[src/rtl/hatch_ctrl.sv]
// hatch_ctrl: incubator hatch-stage sequencer with a temperature hold and fault timeout.
module hatch_ctrl #(
   parameter int CLK_HZ     = 1000,
   parameter int STAGE_SEC  = 3,
   parameter int LAST_STAGE = 11,
   parameter int FAULT_SEC  = 5
) (
   input  logic       clk,
   input  logic       rst,
   input  logic       start,
   input  logic       heat_ok,
   output logic [3:0] num,
   output logic       st,
   output logic       temp,
   output logic       done,
   output logic       fail
);
   localparam int PW = CLK_HZ > 1 ? $clog2(CLK_HZ) : 1;
   localparam int SW = $clog2(STAGE_SEC + 1);
   localparam int FW = $clog2(FAULT_SEC + 1);
   typedef enum logic [2:0] {IDLE, HATCH, HOLD, DONE, FAIL} state_t;
   state_t state, state_n;
   logic [PW-1:0] presc, presc_n;
   logic [SW-1:0] stage_sec, stage_n;
   logic [FW-1:0] fault_sec, fault_n;
   logic [3:0] num_n;
   logic start_q, armed, start_edge, tick;
   // armed stays low after reset until start is seen low, so a held key cannot restart
   assign start_edge = start & ~start_q & armed;
   assign tick = presc == PW'(CLK_HZ - 1);
   always_comb begin
      state_n = state;
      presc_n = '0;
      stage_n = stage_sec;
      fault_n = fault_sec;
      num_n = num;
      if (start_edge) begin
         state_n = state == IDLE ? HATCH : IDLE;
         num_n = '0;
         stage_n = '0;
         fault_n = '0;
      end else if (state == HATCH || state == HOLD) begin
         presc_n = tick ? '0 : presc + 1'b1;
         if (state == HATCH && !heat_ok) begin
            state_n = HOLD;
            fault_n = '0;
         end else if (state == HOLD && heat_ok) begin
            state_n = HATCH;
            fault_n = '0;
         end else if (tick && state == HATCH) begin
            if (stage_sec == SW'(STAGE_SEC - 1)) begin
               stage_n = '0;
               num_n = num + 1'b1;
               state_n = (num + 1'b1) == 4'(LAST_STAGE) ? DONE : HATCH;
            end else begin
               stage_n = stage_sec + 1'b1;
            end
         end else if (tick) begin
            state_n = fault_sec == FW'(FAULT_SEC - 1) ? FAIL : HOLD;
            fault_n = fault_sec == FW'(FAULT_SEC - 1) ? fault_sec : fault_sec + 1'b1;
         end
      end else if (state == DONE) begin
         num_n = 4'(LAST_STAGE);
      end
   end
   always_ff @(posedge clk) begin
      if (rst) begin
         state <= IDLE;
         presc <= '0;
         stage_sec <= '0;
         fault_sec <= '0;
         num <= '0;
         start_q <= 1'b0;
         armed <= 1'b0;
         st <= 1'b0;
         temp <= 1'b0;
         done <= 1'b0;
         fail <= 1'b0;
      end else begin
         state <= state_n;
         presc <= presc_n;
         stage_sec <= stage_n;
         fault_sec <= fault_n;
         num <= num_n;
         start_q <= start;
         armed <= armed | ~start;
         st <= state_n != IDLE;
         temp <= state_n == HOLD || state_n == FAIL;
         done <= state_n == DONE;
         fail <= state_n == FAIL;
      end
   end
endmodule

[config.mk]
export PLATFORM = asap7
export DESIGN_NAME = hatch_ctrl
export DESIGN_NICKNAME = d
export VERILOG_FILES = /design/src/rtl/hatch_ctrl.sv
export SDC_FILE = /design/constraint.sdc
export NUM_CORES = 1
export LEC_CHECK = 0
export ABC_CLOCK_PERIOD_IN_PS = 330
export BUFFER_PORTS_ARGS = -buffer_cell BUFx3_ASAP7_75t_R
export CORE_UTILIZATION = 25
export CORNER = TC
export DETAILED_ROUTE_END_ITERATION = 6
export GPL_TIMING_DRIVEN = 1
export PLACE_DENSITY = 0.39
export SLEW_MARGIN = 25
export SYNTH_ARGS = -nofsm -noshare
export SYNTH_HDL_FRONTEND = slang
export SYNTH_SLANG_ARGS = --single-unit
[constraint.sdc]
# times in ps, capacitances in fF
create_clock -name clk -period 330 [get_ports clk]
set_input_delay 49.5 -clock clk [delete_from_list [all_inputs] [get_ports clk]]
set_output_delay 49.5 -clock clk [all_outputs]
set_load 1 [all_outputs]
After elaboration in Yosys (flattened, before gate mapping)
Cells that the tools add are included.
- add/sub/neg operators: 4
- $mul: 0
- divide/modulo/power cells: 0
- order comparisons: 0
- equality and inequality tests: 16
- shift-type cells: 0
- multiplexer cells: 22
- bitwise operators: 8
- reductions and logical operators: 15
- operators with widths (operator ; number):
    two-way mux 3 bit ; 13
    two-way mux 4 bit ; 6
    == test 3 x 2 -> 1 bit (second input constant) ; 4
    adder 10 x 1 -> 10 bit (second input constant) ; 1
    == test 10 bit (second input constant) ; 1
    AND reduction 4 bit ; 2
    == test 3 bit (second input constant) ; 2
    inequality test 3 bit (second input constant) ; 2
    nonzero test 3 bit ; 2
    NOT 1 bit ; 5
    AND reduction 5 bit ; 1
    adder 4 x 1 -> 4 bit (second input constant) ; 1
    == test 4 bit (second input constant) ; 1
    two-way mux 2 bit ; 2
    inequality test 2 x 1 -> 1 bit (second input constant) ; 2
    inequality test 2 bit (second input constant) ; 2
    OR reduction 4 bit ; 1
    adder 3 x 1 -> 3 bit (second input constant) ; 1
    == test 3 x 1 -> 1 bit (second input constant) ; 1
    logical AND 1 bit ; 3
    zero test 3 bit ; 1
    adder 2 x 1 -> 2 bit (second input constant) ; 1
    AND 1 bit ; 2
    == test 2 bit (second input constant) ; 1
    6 further kinds ; 7
- register bits after elaboration: 28
- latch bits: 0
- RAM bits: 0
- memory bits (read-only): 0
- bits of input ports: 4
- output and inout port bits: 8
- logic and storage cells: 76
- memories kept: 0

Longest topological paths before layout
Gate-level depths: netlist of run 1.
- depth in word-level cells: 11
- mapped depth: 7
- gate-level depth less buffers: 6

Least setup slack after synthesis of run 1
OpenSTA, ideal clock, no wires.
- path kind: reg-to-reg
- start point: register presc[0]
- end point: register num[2]
- setup time: 20.3 ps
- arrival time: 278.2 ps
- data required time: 309.7 ps
- slack: 31.5 ps
- cell stages (with the launch flop): 7
- buffers on the path: 1
- period minus slack after synthesis: 298.5 ps
- path through: DFFHQNx1 OR3x2 OR5x1 BUFx6f OR5x1 XNOR2x2 AND3x1
- cells in the longest elaborated chain, start to end: 4
- ends and longest elaborated chain (what ; RTL line ; text):
    start: declaration ; 23 ; logic [PW-1:0] presc, presc_n;
    start signal: assignment ; 81 ; presc <= presc_n;
    == test 10 bit ; 30 ; assign tick = presc == PW'(CLK_HZ - 1);
    logical AND 1 bit ; 50 ; end else if (tick && state == HATCH) begin
    inequality test 2 x 1 -> 1 bit (no line) ; -- ;
    AND reduction 5 bit (no line) ; -- ;
    end signal: assignment ; 84 ; num <= num_n;
    end: declaration ; 12 ; output logic [3:0] num,
Every way passes these cells.
A chain may end at the register's enable or synchronous reset.

Final worst setup path of run 1
- start point: register presc[2]
- end point: register temp
- cells in the longest elaborated chain, start to end: 9
- elaborated cells between the ends (all ways): 11
- those cells by class: eq/ne (3); mux (6); reduce/logical (2)
- ends and longest elaborated chain (what ; RTL line ; text):
    == test 10 bit (*) ; 30 ;
    two-way mux 3 bit / logical AND 1 bit (equally long branches) ; 58, 50 ;
    two-way mux 3 bit (*) ; 50 ;
    two-way mux 3 bit (*) ; 47 ; end else if (state == HOLD && heat_ok) begin
    two-way mux 3 bit (*) ; 44 ; if (state == HATCH && !heat_ok) begin
    two-way mux 3 bit (*) ; 42 ; end else if (state == HATCH || state == HOLD) begin
    two-way mux 3 bit (*) ; 37 ; if (start_edge) begin
    == test 3 x 2 -> 1 bit / == test 3 bit (equally long branches) ; 88 ; temp <= state_n == HOLD || state_n == FAIL;
    logical OR 1 bit (*) ; 88 ;
    end signal: assignment ; 76 ; temp <= 1'b0;
    end signal: assignment ; 88 ;
    end: declaration ; 14 ; output logic temp,
Mark *: on every way between the ends. The rest lies on a longest branch, timed or not.

==> run metrics, run 1 <==
Starting Density 0.2559; Ports 12; Worst setup EP type register; synthesized flop and latch total 28; global-route wire length before repair 624 µm; FILL cells slightly below 400; share of layout cells above drive strength 1 0.3260; P&R area growth vs syn 16.05%; Reg clk slew, reported paths 48 ps; final setup vio count 0; Port-buffer cells 11; DRT iter0 DRCs 20; Tcrit/Tclk final 0.9472; total number of vias 1452; status completed; crit path from presc[2]; Yosys warnings 1; WP buf/inv 0; crit path time final 312.6 ps; Clk Latency, worst-skew pair around 53 ps; Sum Neg Setup Slack 0 ps; gpl congestion around 0.51; Hold Buf Count CTS 0; Routed Wire Length 373 µm; Cell Area, Synth 20.44 µm²; synthesized instance count ~170; fin nets 187; Worst path slowest cell OR5x1; maximum vdd ir drop 1536 µV; f_max 3199 MHz; Hold Vio Cnt, Final 0; drt wl/cell around 1.5 µm; post-CTS sizing 0; Global Route Usage Sum 0.03875; RSZ-0062 raised after global routing false; Hold Startpoint start; Clock Sink Count 28; Die ar. 121.9 µm²; worst setup path class register to register; CTS tree done; Num CTS Buffers 3; Slew @ Worst Pin ~66 ps; CP Cell Sequence OR3x2 > OR5x1 > NAND2x1 > AND4x2 > OA21x2 > AO32x1; Mean Syn Cell Area 0.1239 µm²; CP Data Required Time 370 ps; final std cells w/o fill roughly 250; Root Buffer BUFx2; Worst Skew 6.424 ps; # rows 33; Mapped Nets 169; first drt pass iteration count 3; Primary FF master, synth DFFHQNx1; Max-Cap Viols 0; antenna-violating nets left 0; drc violations 0; total core area approximately 80 µm²; critical path's top delay family simple AND/OR/NAND/NOR gates; post-CTS setup buffers 0; GRT Residual Overflow 0; vias in the first global route 1424; placed cells 244; Slew Viols, Final 0; sequential share of the synthesized area 0.3994; RR Startpoint presc[2]; pwr dens 6713 mW/mm²; Clock Path Buffers 2; max incr delay on CP 74 ps; leakage 22.44 nW; relative slew slack 0.7922; hold crit path type input port to register; Data arrival, critical path 353 ps; Yosys cell types 25; Max Fanout on Critical Path 9; ANT cells 0; Post-synth ARST share 0; crit start category register; H-Tree Level Count 1; die height 11.04 µm; hpwl dp 281.2 µm; largest net degree at the start of global routing 15; fin util 0.2970; die span in x 11.04 µm; Vias/cell 5.879
==> report_power, final <==
part           internal [W]  switching [W]
Combinational    0.00000846     0.00000988
Clock            0.00000958      0.0000288
Sequential         0.000102    0.000000957
Total              0.000120      0.0000397
==> cell usage in the layout, fill, tap and decap left out <==
cell / instances
DFFHQNx1: 28
INVx1: 21
AND3x1: 18
BUFx3: 18
OA21x2: 12
NAND2x1: 12
AND2x2: 11
OR3x1: 10
NOR2x1: 7
OAI21x1: 5
AND4x1: 5
OR2x2: 5
OR5x1: 4
AO21x1: 4
OR4x1: 3
BUFx2: 3
XNOR2x2: 2
AO33x2: 2
AO32x1: 2
OA211x2: 2
AOI21x1: 2
XOR2x2: 2
OR3x2: 1
AND4x2: 1
AND5x1: 1
==> metal layers <==
metal,vias up,GRT usage,wire (µm)
M1,604,-,-
M2,796,0.08145,156
M3,44,0.08367,189
M4,8,0.01183,16
M5,0,0.01024,9
M6,0,0,0
M7,-,0,0
==> sequential cells by signal (all words and copies together) (netlist names) <==
signal     count
armed          1
done           1
fail           1
fault_sec      3
num            4
presc         10
st             1
stage_sec      2
start_q        1
state          3
temp           1
==> per-stage QoR <==
stage / area [µm²] / hold WS, ps / power [W] / setup slack (ps)
6_report: 23.72 / 1.662 / 0.0001592 / 17.43
5_1_grt: 23.72 / 0.2269 / 0.0001645 / 5.571
4_1_cts: 23.72 / 2.256 / 0.0001613 / 15.59
3_5_place_dp: 23.50 / 57.81 / 0.0001257 / 22.28
3_3_place_gp: 23.50 / 56.55 / 0.0001256 / 25.10
2_1_floorplan: 20.44 / 46.50 / 0.0001209 / 31.49
==> kinds of logic after synthesis <==
group                  Yosys count  synth area share
AO/OA/AOI/OAI                   29            0.1541
XOR/XNOR                         4           0.03138
buffers and inverters           26           0.06633
AND/OR/NAND/NOR                 78            0.3488
flip-flops                      28            0.3994
==> final cells by class <==
| class | count | area, µm² | share of cell area |
|---|---|---|---|
| flip-flops and latches | 28 | 8.165 | 0.3442 |
| repair buffers | 18 | 1.575 | 0.06638 |
| inverters | 21 | 0.9185 | 0.03872 |
| multi-input cells | 111 | 10.92 | 0.4604 |
| well taps | 66 | 1.925 | 0.08113 |
| clock buffers | 3 | 0.2187 | 0.009219 |
==> Yosys cell counts (3+ instances only) <==
master | instances | area [µm²]
BUFx2 | 4 | 0.2916
AO21x1 | 4 | 0.3499
NOR2x1 | 7 | 0.6124
AND4x1 | 5 | 0.5103
OR4x1 | 3 | 0.3062
OR5x1 | 4 | 0.4666
INVx1 | 21 | 0.9185
OR2x2 | 5 | 0.4374
AND3x1 | 18 | 1.575
NAND2x1 | 12 | 1.050
DFFHQNx1 | 28 | 8.165
AND2x2 | 11 | 0.9623
OAI21x1 | 5 | 0.5832
OR3x1 | 10 | 0.8748
OA21x2 | 12 | 1.225
==> final timing paths <==
| kind | to | slack (ps) | depth (start not counted) |
|---|---|---|---|
| max reg2reg | temp | 17 | 6 |
| max | temp | 17 | 6 |
| min | armed | 2 | 2 |
| min reg2reg | armed | 56 | 1 |
Power figures use the tool's default switching activity.
==> inputs of run 2 (changes only) <==
CTS_BUF_LIST = BUFx16f_ASAP7_75t_R   (was not set)
HOLD_SLACK_MARGIN = 15.0   (was not set)
RECOVER_POWER = 25   (was not set)
==> run metrics, run 2 (synthesis gave the netlist of run 1 again) <==
status completed (unchanged); antenna-violating nets left 0 (unchanged); Max-Cap Viols 0 (unchanged); Clock power frac 0.443 (was 0.241); Reg2Reg Setup Slack 21 ps (was 17 ps); total number of vias 1443 (was 1452); CP Cell Sequence OR3x2 > OR5x1 > OR3x1 > AND4x2 > OA21x2 > AO32x1 (was OR3x2 > OR5x1 > NAND2x1 > AND4x2 > OA21x2 > AO32x1); footprint of the multi-input gates 10.92 µm² (unchanged); Final Cell Area 24.35 µm² (was 23.72 µm²); Clk Latency, worst-skew pair 38 ps (was 53 ps); gpl congestion 0.5089 (unchanged); Worst path slowest cell OR5x1 (unchanged); Worst Skew 3.037 ps (was 6.424 ps); largest reg by FF count presc (unchanged); pwr dens 9036 mW/mm² (was 6713 mW/mm²); WP depth 6 (unchanged); die height 11.04 µm (unchanged); Seq. cell area 8.165 µm² (unchanged); maximum vdd ir drop 2462 µV (was 1536 µV); FILL cells 387 (was 390); leading cell type in the layout, fill and taps excluded DFFHQNx1 (unchanged); drt wl/cell 1.502 µm (was 1.510 µm); sequential group share of total power 0.475 (was 0.644); crit path time final 308.8 ps (was 312.6 ps); sw frac 0.2048 (was 0.2491); placed instance area 23.50 µm² (unchanged); Num CTS Buffers 3 (unchanged); relative slew slack 0.7954 (was 0.7922); CP Data Required Time 362 ps (was 370 ps); final std cells w/o fill 247 (unchanged); die span in x 11.04 µm (unchanged); Hold Buf Count CTS 0 (unchanged); Max Fanout on Critical Path 9 (unchanged); Clock Sink Count 28 (unchanged); Starting Density 0.2559 (unchanged); internal power 0.0001749 W (was 0.0001196 W); f_max 3238 MHz (was 3199 MHz); critical path's top delay family simple AND/OR/NAND/NOR gates (unchanged); RSZ-0062 raised after global routing false (unchanged); Slew Viols, Final 0 (unchanged); Routed Wire Length 371 µm (was 373 µm); Die ar. 121.9 µm² (unchanged); P&R area growth vs syn 19.12% (was 16.05%); switching power 0.00004505 W (was 0.00003966 W); max incr delay on CP 74 ps (about the same); Root Buffer BUFx16f (was BUFx2); top flop regs presc: 10 flops, num: 4 flops (unchanged); most frequent cells in the layout DFFHQNx1, INVx1, AND3x1, OA21x2, NAND2x1 (was DFFHQNx1, INVx1, AND3x1, BUFx3); ANT cells 0 (unchanged); total core area 79.87 µm² (unchanged); drc violations 0 (unchanged); leakage 23.29 nW (was 22.44 nW); # rows 33 (unchanged); worst setup path class register to register (unchanged); Port-buffer cells 11 (unchanged); Vias/cell 5.842 (was 5.879); crit start category register (unchanged); Logic pwr share 0.082 (was 0.115); Sum Neg Setup Slack 0 ps (unchanged); worst reg-to-reg path cell count 6 (unchanged); Data arrival, critical path 341 ps (was 353 ps); fin nets 187 (unchanged); hpwl dp 281.2 µm (unchanged); RR Endpoint temp (unchanged); vias in the first global route 1419 (was 1424); Hold Vio Cnt, Final 0 (unchanged); Reg clk slew, reported paths 14 ps (was 48 ps); Clock Path Buffers 2 (unchanged); hold crit path type input port to register (unchanged); number of flip-flops in the largest register 10 (unchanged); crit path from presc[2] (unchanged); worst setup path end temp (unchanged); total power draw 0.0002200 W (was 0.0001592 W); H-Tree Level Count 1 (unchanged); Global Route Usage Sum 0.03893 (was 0.03875); Worst setup EP type register (unchanged); post-CTS setup buffers 0 (unchanged); share of layout cells above drive strength 1 0.3260 (unchanged); first drt pass iteration count 3 (unchanged); global-route wire length before repair 627 µm (was 624 µm); CTS tree done (unchanged); Tcrit/Tclk final 0.9358 (was 0.9472); placed cells 244 (unchanged); WP buf/inv 0 (unchanged); GRT Residual Overflow 0 (unchanged); final setup vio count 0 (unchanged); DRT iter0 DRCs 27 (was 20); RR Startpoint presc[2] (unchanged); Slew @ Worst Pin 65.49 ps (was 66.50 ps); Ports 12 (unchanged); post-CTS sizing 0 (unchanged); largest net degree at the start of global routing 15 (unchanged)
run 2: changes by cell type in the layout (fill, tap and decap cells not counted):
cell | before | now
BUFx3 | 18 | 10
BUFx2 | 3 | 8
BUFx16f | 0 | 3
run 2: worst min path at each step:
| stage | start | endpoint | depth (start not counted) |
|---|---|---|---|
| 3_5_place_dp | armed | armed | 1 |
| 3_3_place_gp | armed | armed | 1 |
| 5_1_grt | start | armed | 2 |
| 4_1_cts | start | armed | 2 |
| 2_1_floorplan | start | armed | 1 |
| 6_report | start | armed | 2 |
run 2: final cells by class:
| class | count | share of cell area |
|---|---|---|
| repair buffers | 18 | 0.05988 |
| well taps | 66 | 0.07904 |
| flip-flops and latches | 28 | 0.3353 |
| multi-input cells | 111 | 0.4485 |
| inverters | 21 | 0.03772 |
| clock buffers | 3 | 0.03952 |
run 2: metal layers:
layer | share of wire | wire (µm) | GRT usage
M2 | 0.43 | 159 | 0.08175
M3 | 0.51 | 188 | 0.08493
M4 | 0.040 | 15 | 0.01183
M5 | 0.022 | 8 | 0.009215
M6 | 0 | 0 | 0
M7 | 0 | 0 | 0
run 2: power groups by stage:
stage               clock network [W]  registers (W)   logic, W
detailed placement                  0       0.000107  0.0000184
CTS                         0.0000994       0.000105  0.0000185
global route                 0.000103       0.000104  0.0000191
finish                      0.0000974       0.000105  0.0000181
global placement                    0       0.000107  0.0000184
floorplan                           0       0.000107  0.0000135
run 2: stage by stage:
stage | utilization | hold slack [ps] | setup WS [ps]
finish | 0.3049 | 25.28 | 21.17
global route | 0.3049 | 24.92 | 12.67
CTS | 0.3063 | 26.14 | 21.88
detailed placement | 0.2943 | 57.81 | 22.28
global placement | 0.2943 | 56.55 | 25.10
floorplan | - | 46.50 | 31.49
==> inputs of run 3 (changes only) <==
PLACE_DENSITY = 0.49   (was 0.39)
==> run metrics, run 3 (synthesis gave the netlist of run 1 again) <==
status completed (unchanged); first drt pass iteration count 3 (unchanged); Slew Viols, Final 0 (unchanged); total power draw 0.0002222 W (was 0.0002200 W); Max Fanout on Critical Path 9 (unchanged); critical path's top delay family simple AND/OR/NAND/NOR gates (unchanged); Die ar. 121.9 µm² (unchanged); CTS tree done (unchanged); Worst path slowest cell OR5x1 (unchanged); final std cells w/o fill 248 (was 247); Clock Path Buffers 2 (unchanged); Logic pwr share 0.080 (was 0.082); share of layout cells above drive strength 1 0.3297 (was 0.3260); total number of vias 1420 (was 1443); post-CTS setup buffers 0 (unchanged); maximum vdd ir drop 2171 µV (was 2462 µV); top flop regs presc: 10 flops, num: 4 flops (unchanged); sw frac 0.2097 (was 0.2048); Reg clk slew, reported paths 12 ps (was 14 ps); most frequent cells in the layout DFFHQNx1, INVx1, AND3x1, OA21x2, NAND2x1 (unchanged); post-CTS sizing 0 (unchanged); Max-Cap Viols 0 (unchanged); total core area 79.87 µm² (unchanged); relative slew slack 0.7923 (was 0.7954); Vias/cell 5.726 (was 5.842); Clk Latency, worst-skew pair 38 ps (about the same); sequential group share of total power 0.470 (was 0.475); die span in x 11.04 µm (unchanged); antenna-violating nets left 0 (unchanged); fin util 0.3056 (was 0.3049); DRT iter0 DRCs 42 (was 27); leading cell type in the layout, fill and taps excluded DFFHQNx1 (unchanged); Ports 12 (unchanged); worst setup path class register to register (unchanged); Worst Skew 2.680 ps (was 3.037 ps); H-Tree Level Count 1 (unchanged); drt wl/cell 1.355 µm (was 1.502 µm); WP buf/inv 0 (unchanged); Clock Sink Count 28 (unchanged); footprint of the multi-input gates 10.92 µm² (unchanged); P&R area growth vs syn 19.40% (was 19.12%); die height 11.04 µm (unchanged); number of flip-flops in the largest register 10 (unchanged); Tcrit/Tclk final 0.9187 (was 0.9358); placed cells 244 (unchanged); internal power 0.0001756 W (was 0.0001749 W); largest net degree at the start of global routing 16 (was 15); final setup vio count 0 (unchanged); hold crit path type input port to register (unchanged); Global Route Usage Sum 0.03598 (was 0.03893); gpl congestion 0.5190 (was 0.5089); FILL cells 376 (was 387); ANT cells 0 (unchanged); Slew @ Worst Pin 66.48 ps (was 65.49 ps); Routed Wire Length 336 µm (was 371 µm); max incr delay on CP 74 ps (about the same); GRT Residual Overflow 0 (unchanged); CP Data Required Time 362 ps (about the same); pwr dens 9105 mW/mm² (was 9036 mW/mm²); f_max 3298 MHz (was 3238 MHz); Port-buffer cells 11 (unchanged); Data arrival, critical path 335 ps (was 341 ps); crit path time final 303.2 ps (was 308.8 ps); drc violations 0 (unchanged); fin nets 187 (unchanged); Hold Buf Count CTS 0 (unchanged); hpwl dp 255.2 µm (was 281.2 µm); RSZ-0062 raised after global routing false (unchanged); Seq. cell area 8.165 µm² (unchanged); CP Cell Sequence OR3x2 > OR5x1 > OR3x1 > AND4x2 > OA21x2 > AO32x1 (unchanged); vias in the first global route 1363 (was 1419); Sum Neg Setup Slack 0 ps (unchanged); Hold Vio Cnt, Final 0 (unchanged); Clock power frac 0.449 (was 0.443); leakage 23.35 nW (was 23.29 nW); Starting Density 0.2559 (unchanged); global-route wire length before repair 588 µm (was 627 µm); Root Buffer BUFx16f (unchanged); switching power 0.00004659 W (was 0.00004505 W); # rows 33 (unchanged); Num CTS Buffers 3 (unchanged); crit start category register (unchanged); Worst setup EP type register (unchanged); largest reg by FF count presc (unchanged)
run 3: changes by cell type in the layout (fill, tap and decap cells not counted), sizes merged:
cell  before  now
INV       21   22
run 3: through the flow:
stage	hold WS, ps	instance area, µm²	setup slack, ps
3_3_place_gp	56.65	23.50	26.30
3_5_place_dp	57.44	23.50	23.13
4_1_cts	26.78	24.52	25.05
6_report	27.67	24.41	26.82
2_1_floorplan	46.50	20.44	31.49
5_1_grt	27.29	24.41	14.51
run 3: final cells by class:
type                            instances  area share
Sequential cell                        28      0.3345
Multi-Input combinational cell        111      0.4474
Clock buffer                            3     0.03943
Inverter                               21     0.03763
Tap cell                               66     0.07885
Clock inverter                          1    0.002389
Timing Repair Buffer                   18     0.05974
run 3: path summary, 6_finish.rpt:
| check | cells past startpoint | endpoint | from | slack (ps) |
|---|---|---|---|---|
| max | 6 | temp | presc[2] | 27 |
| min | 2 | armed | start | 28 |
| max reg2reg | 6 | temp | presc[2] | 27 |
| min reg2reg | 1 | armed | armed | 57 |
run 3: metal layers:
layer / GRT usage / vias to the layer above / routed length (µm)
M1: - / 605 / -
M2: 0.08559 / 756 / 154
M3: 0.06901 / 51 / 156
M4: 0.009855 / 8 / 16
M5: 0.01092 / 0 / 8
M6: 0 / 0 / 0
M7: 0 / - / 0
run 3: power by group through the flow:
stage                      logic, W  registers, W  clock network [W]
after floorplan           0.0000135      0.000107                  0
after global placement    0.0000182      0.000107                  0
after detailed placement  0.0000182      0.000107                  0
after CTS                 0.0000182      0.000105           0.000101
after global routing      0.0000189      0.000104           0.000104
final                     0.0000178      0.000105          0.0000999
run 3: worst reg2reg max path: cells and delay by family (launching register included):
kind             cells  stage delay (ps)
AND/OR/NAND/NOR      4              183
AO/OA/AOI/OAI        2               60
flip-flops           1               57
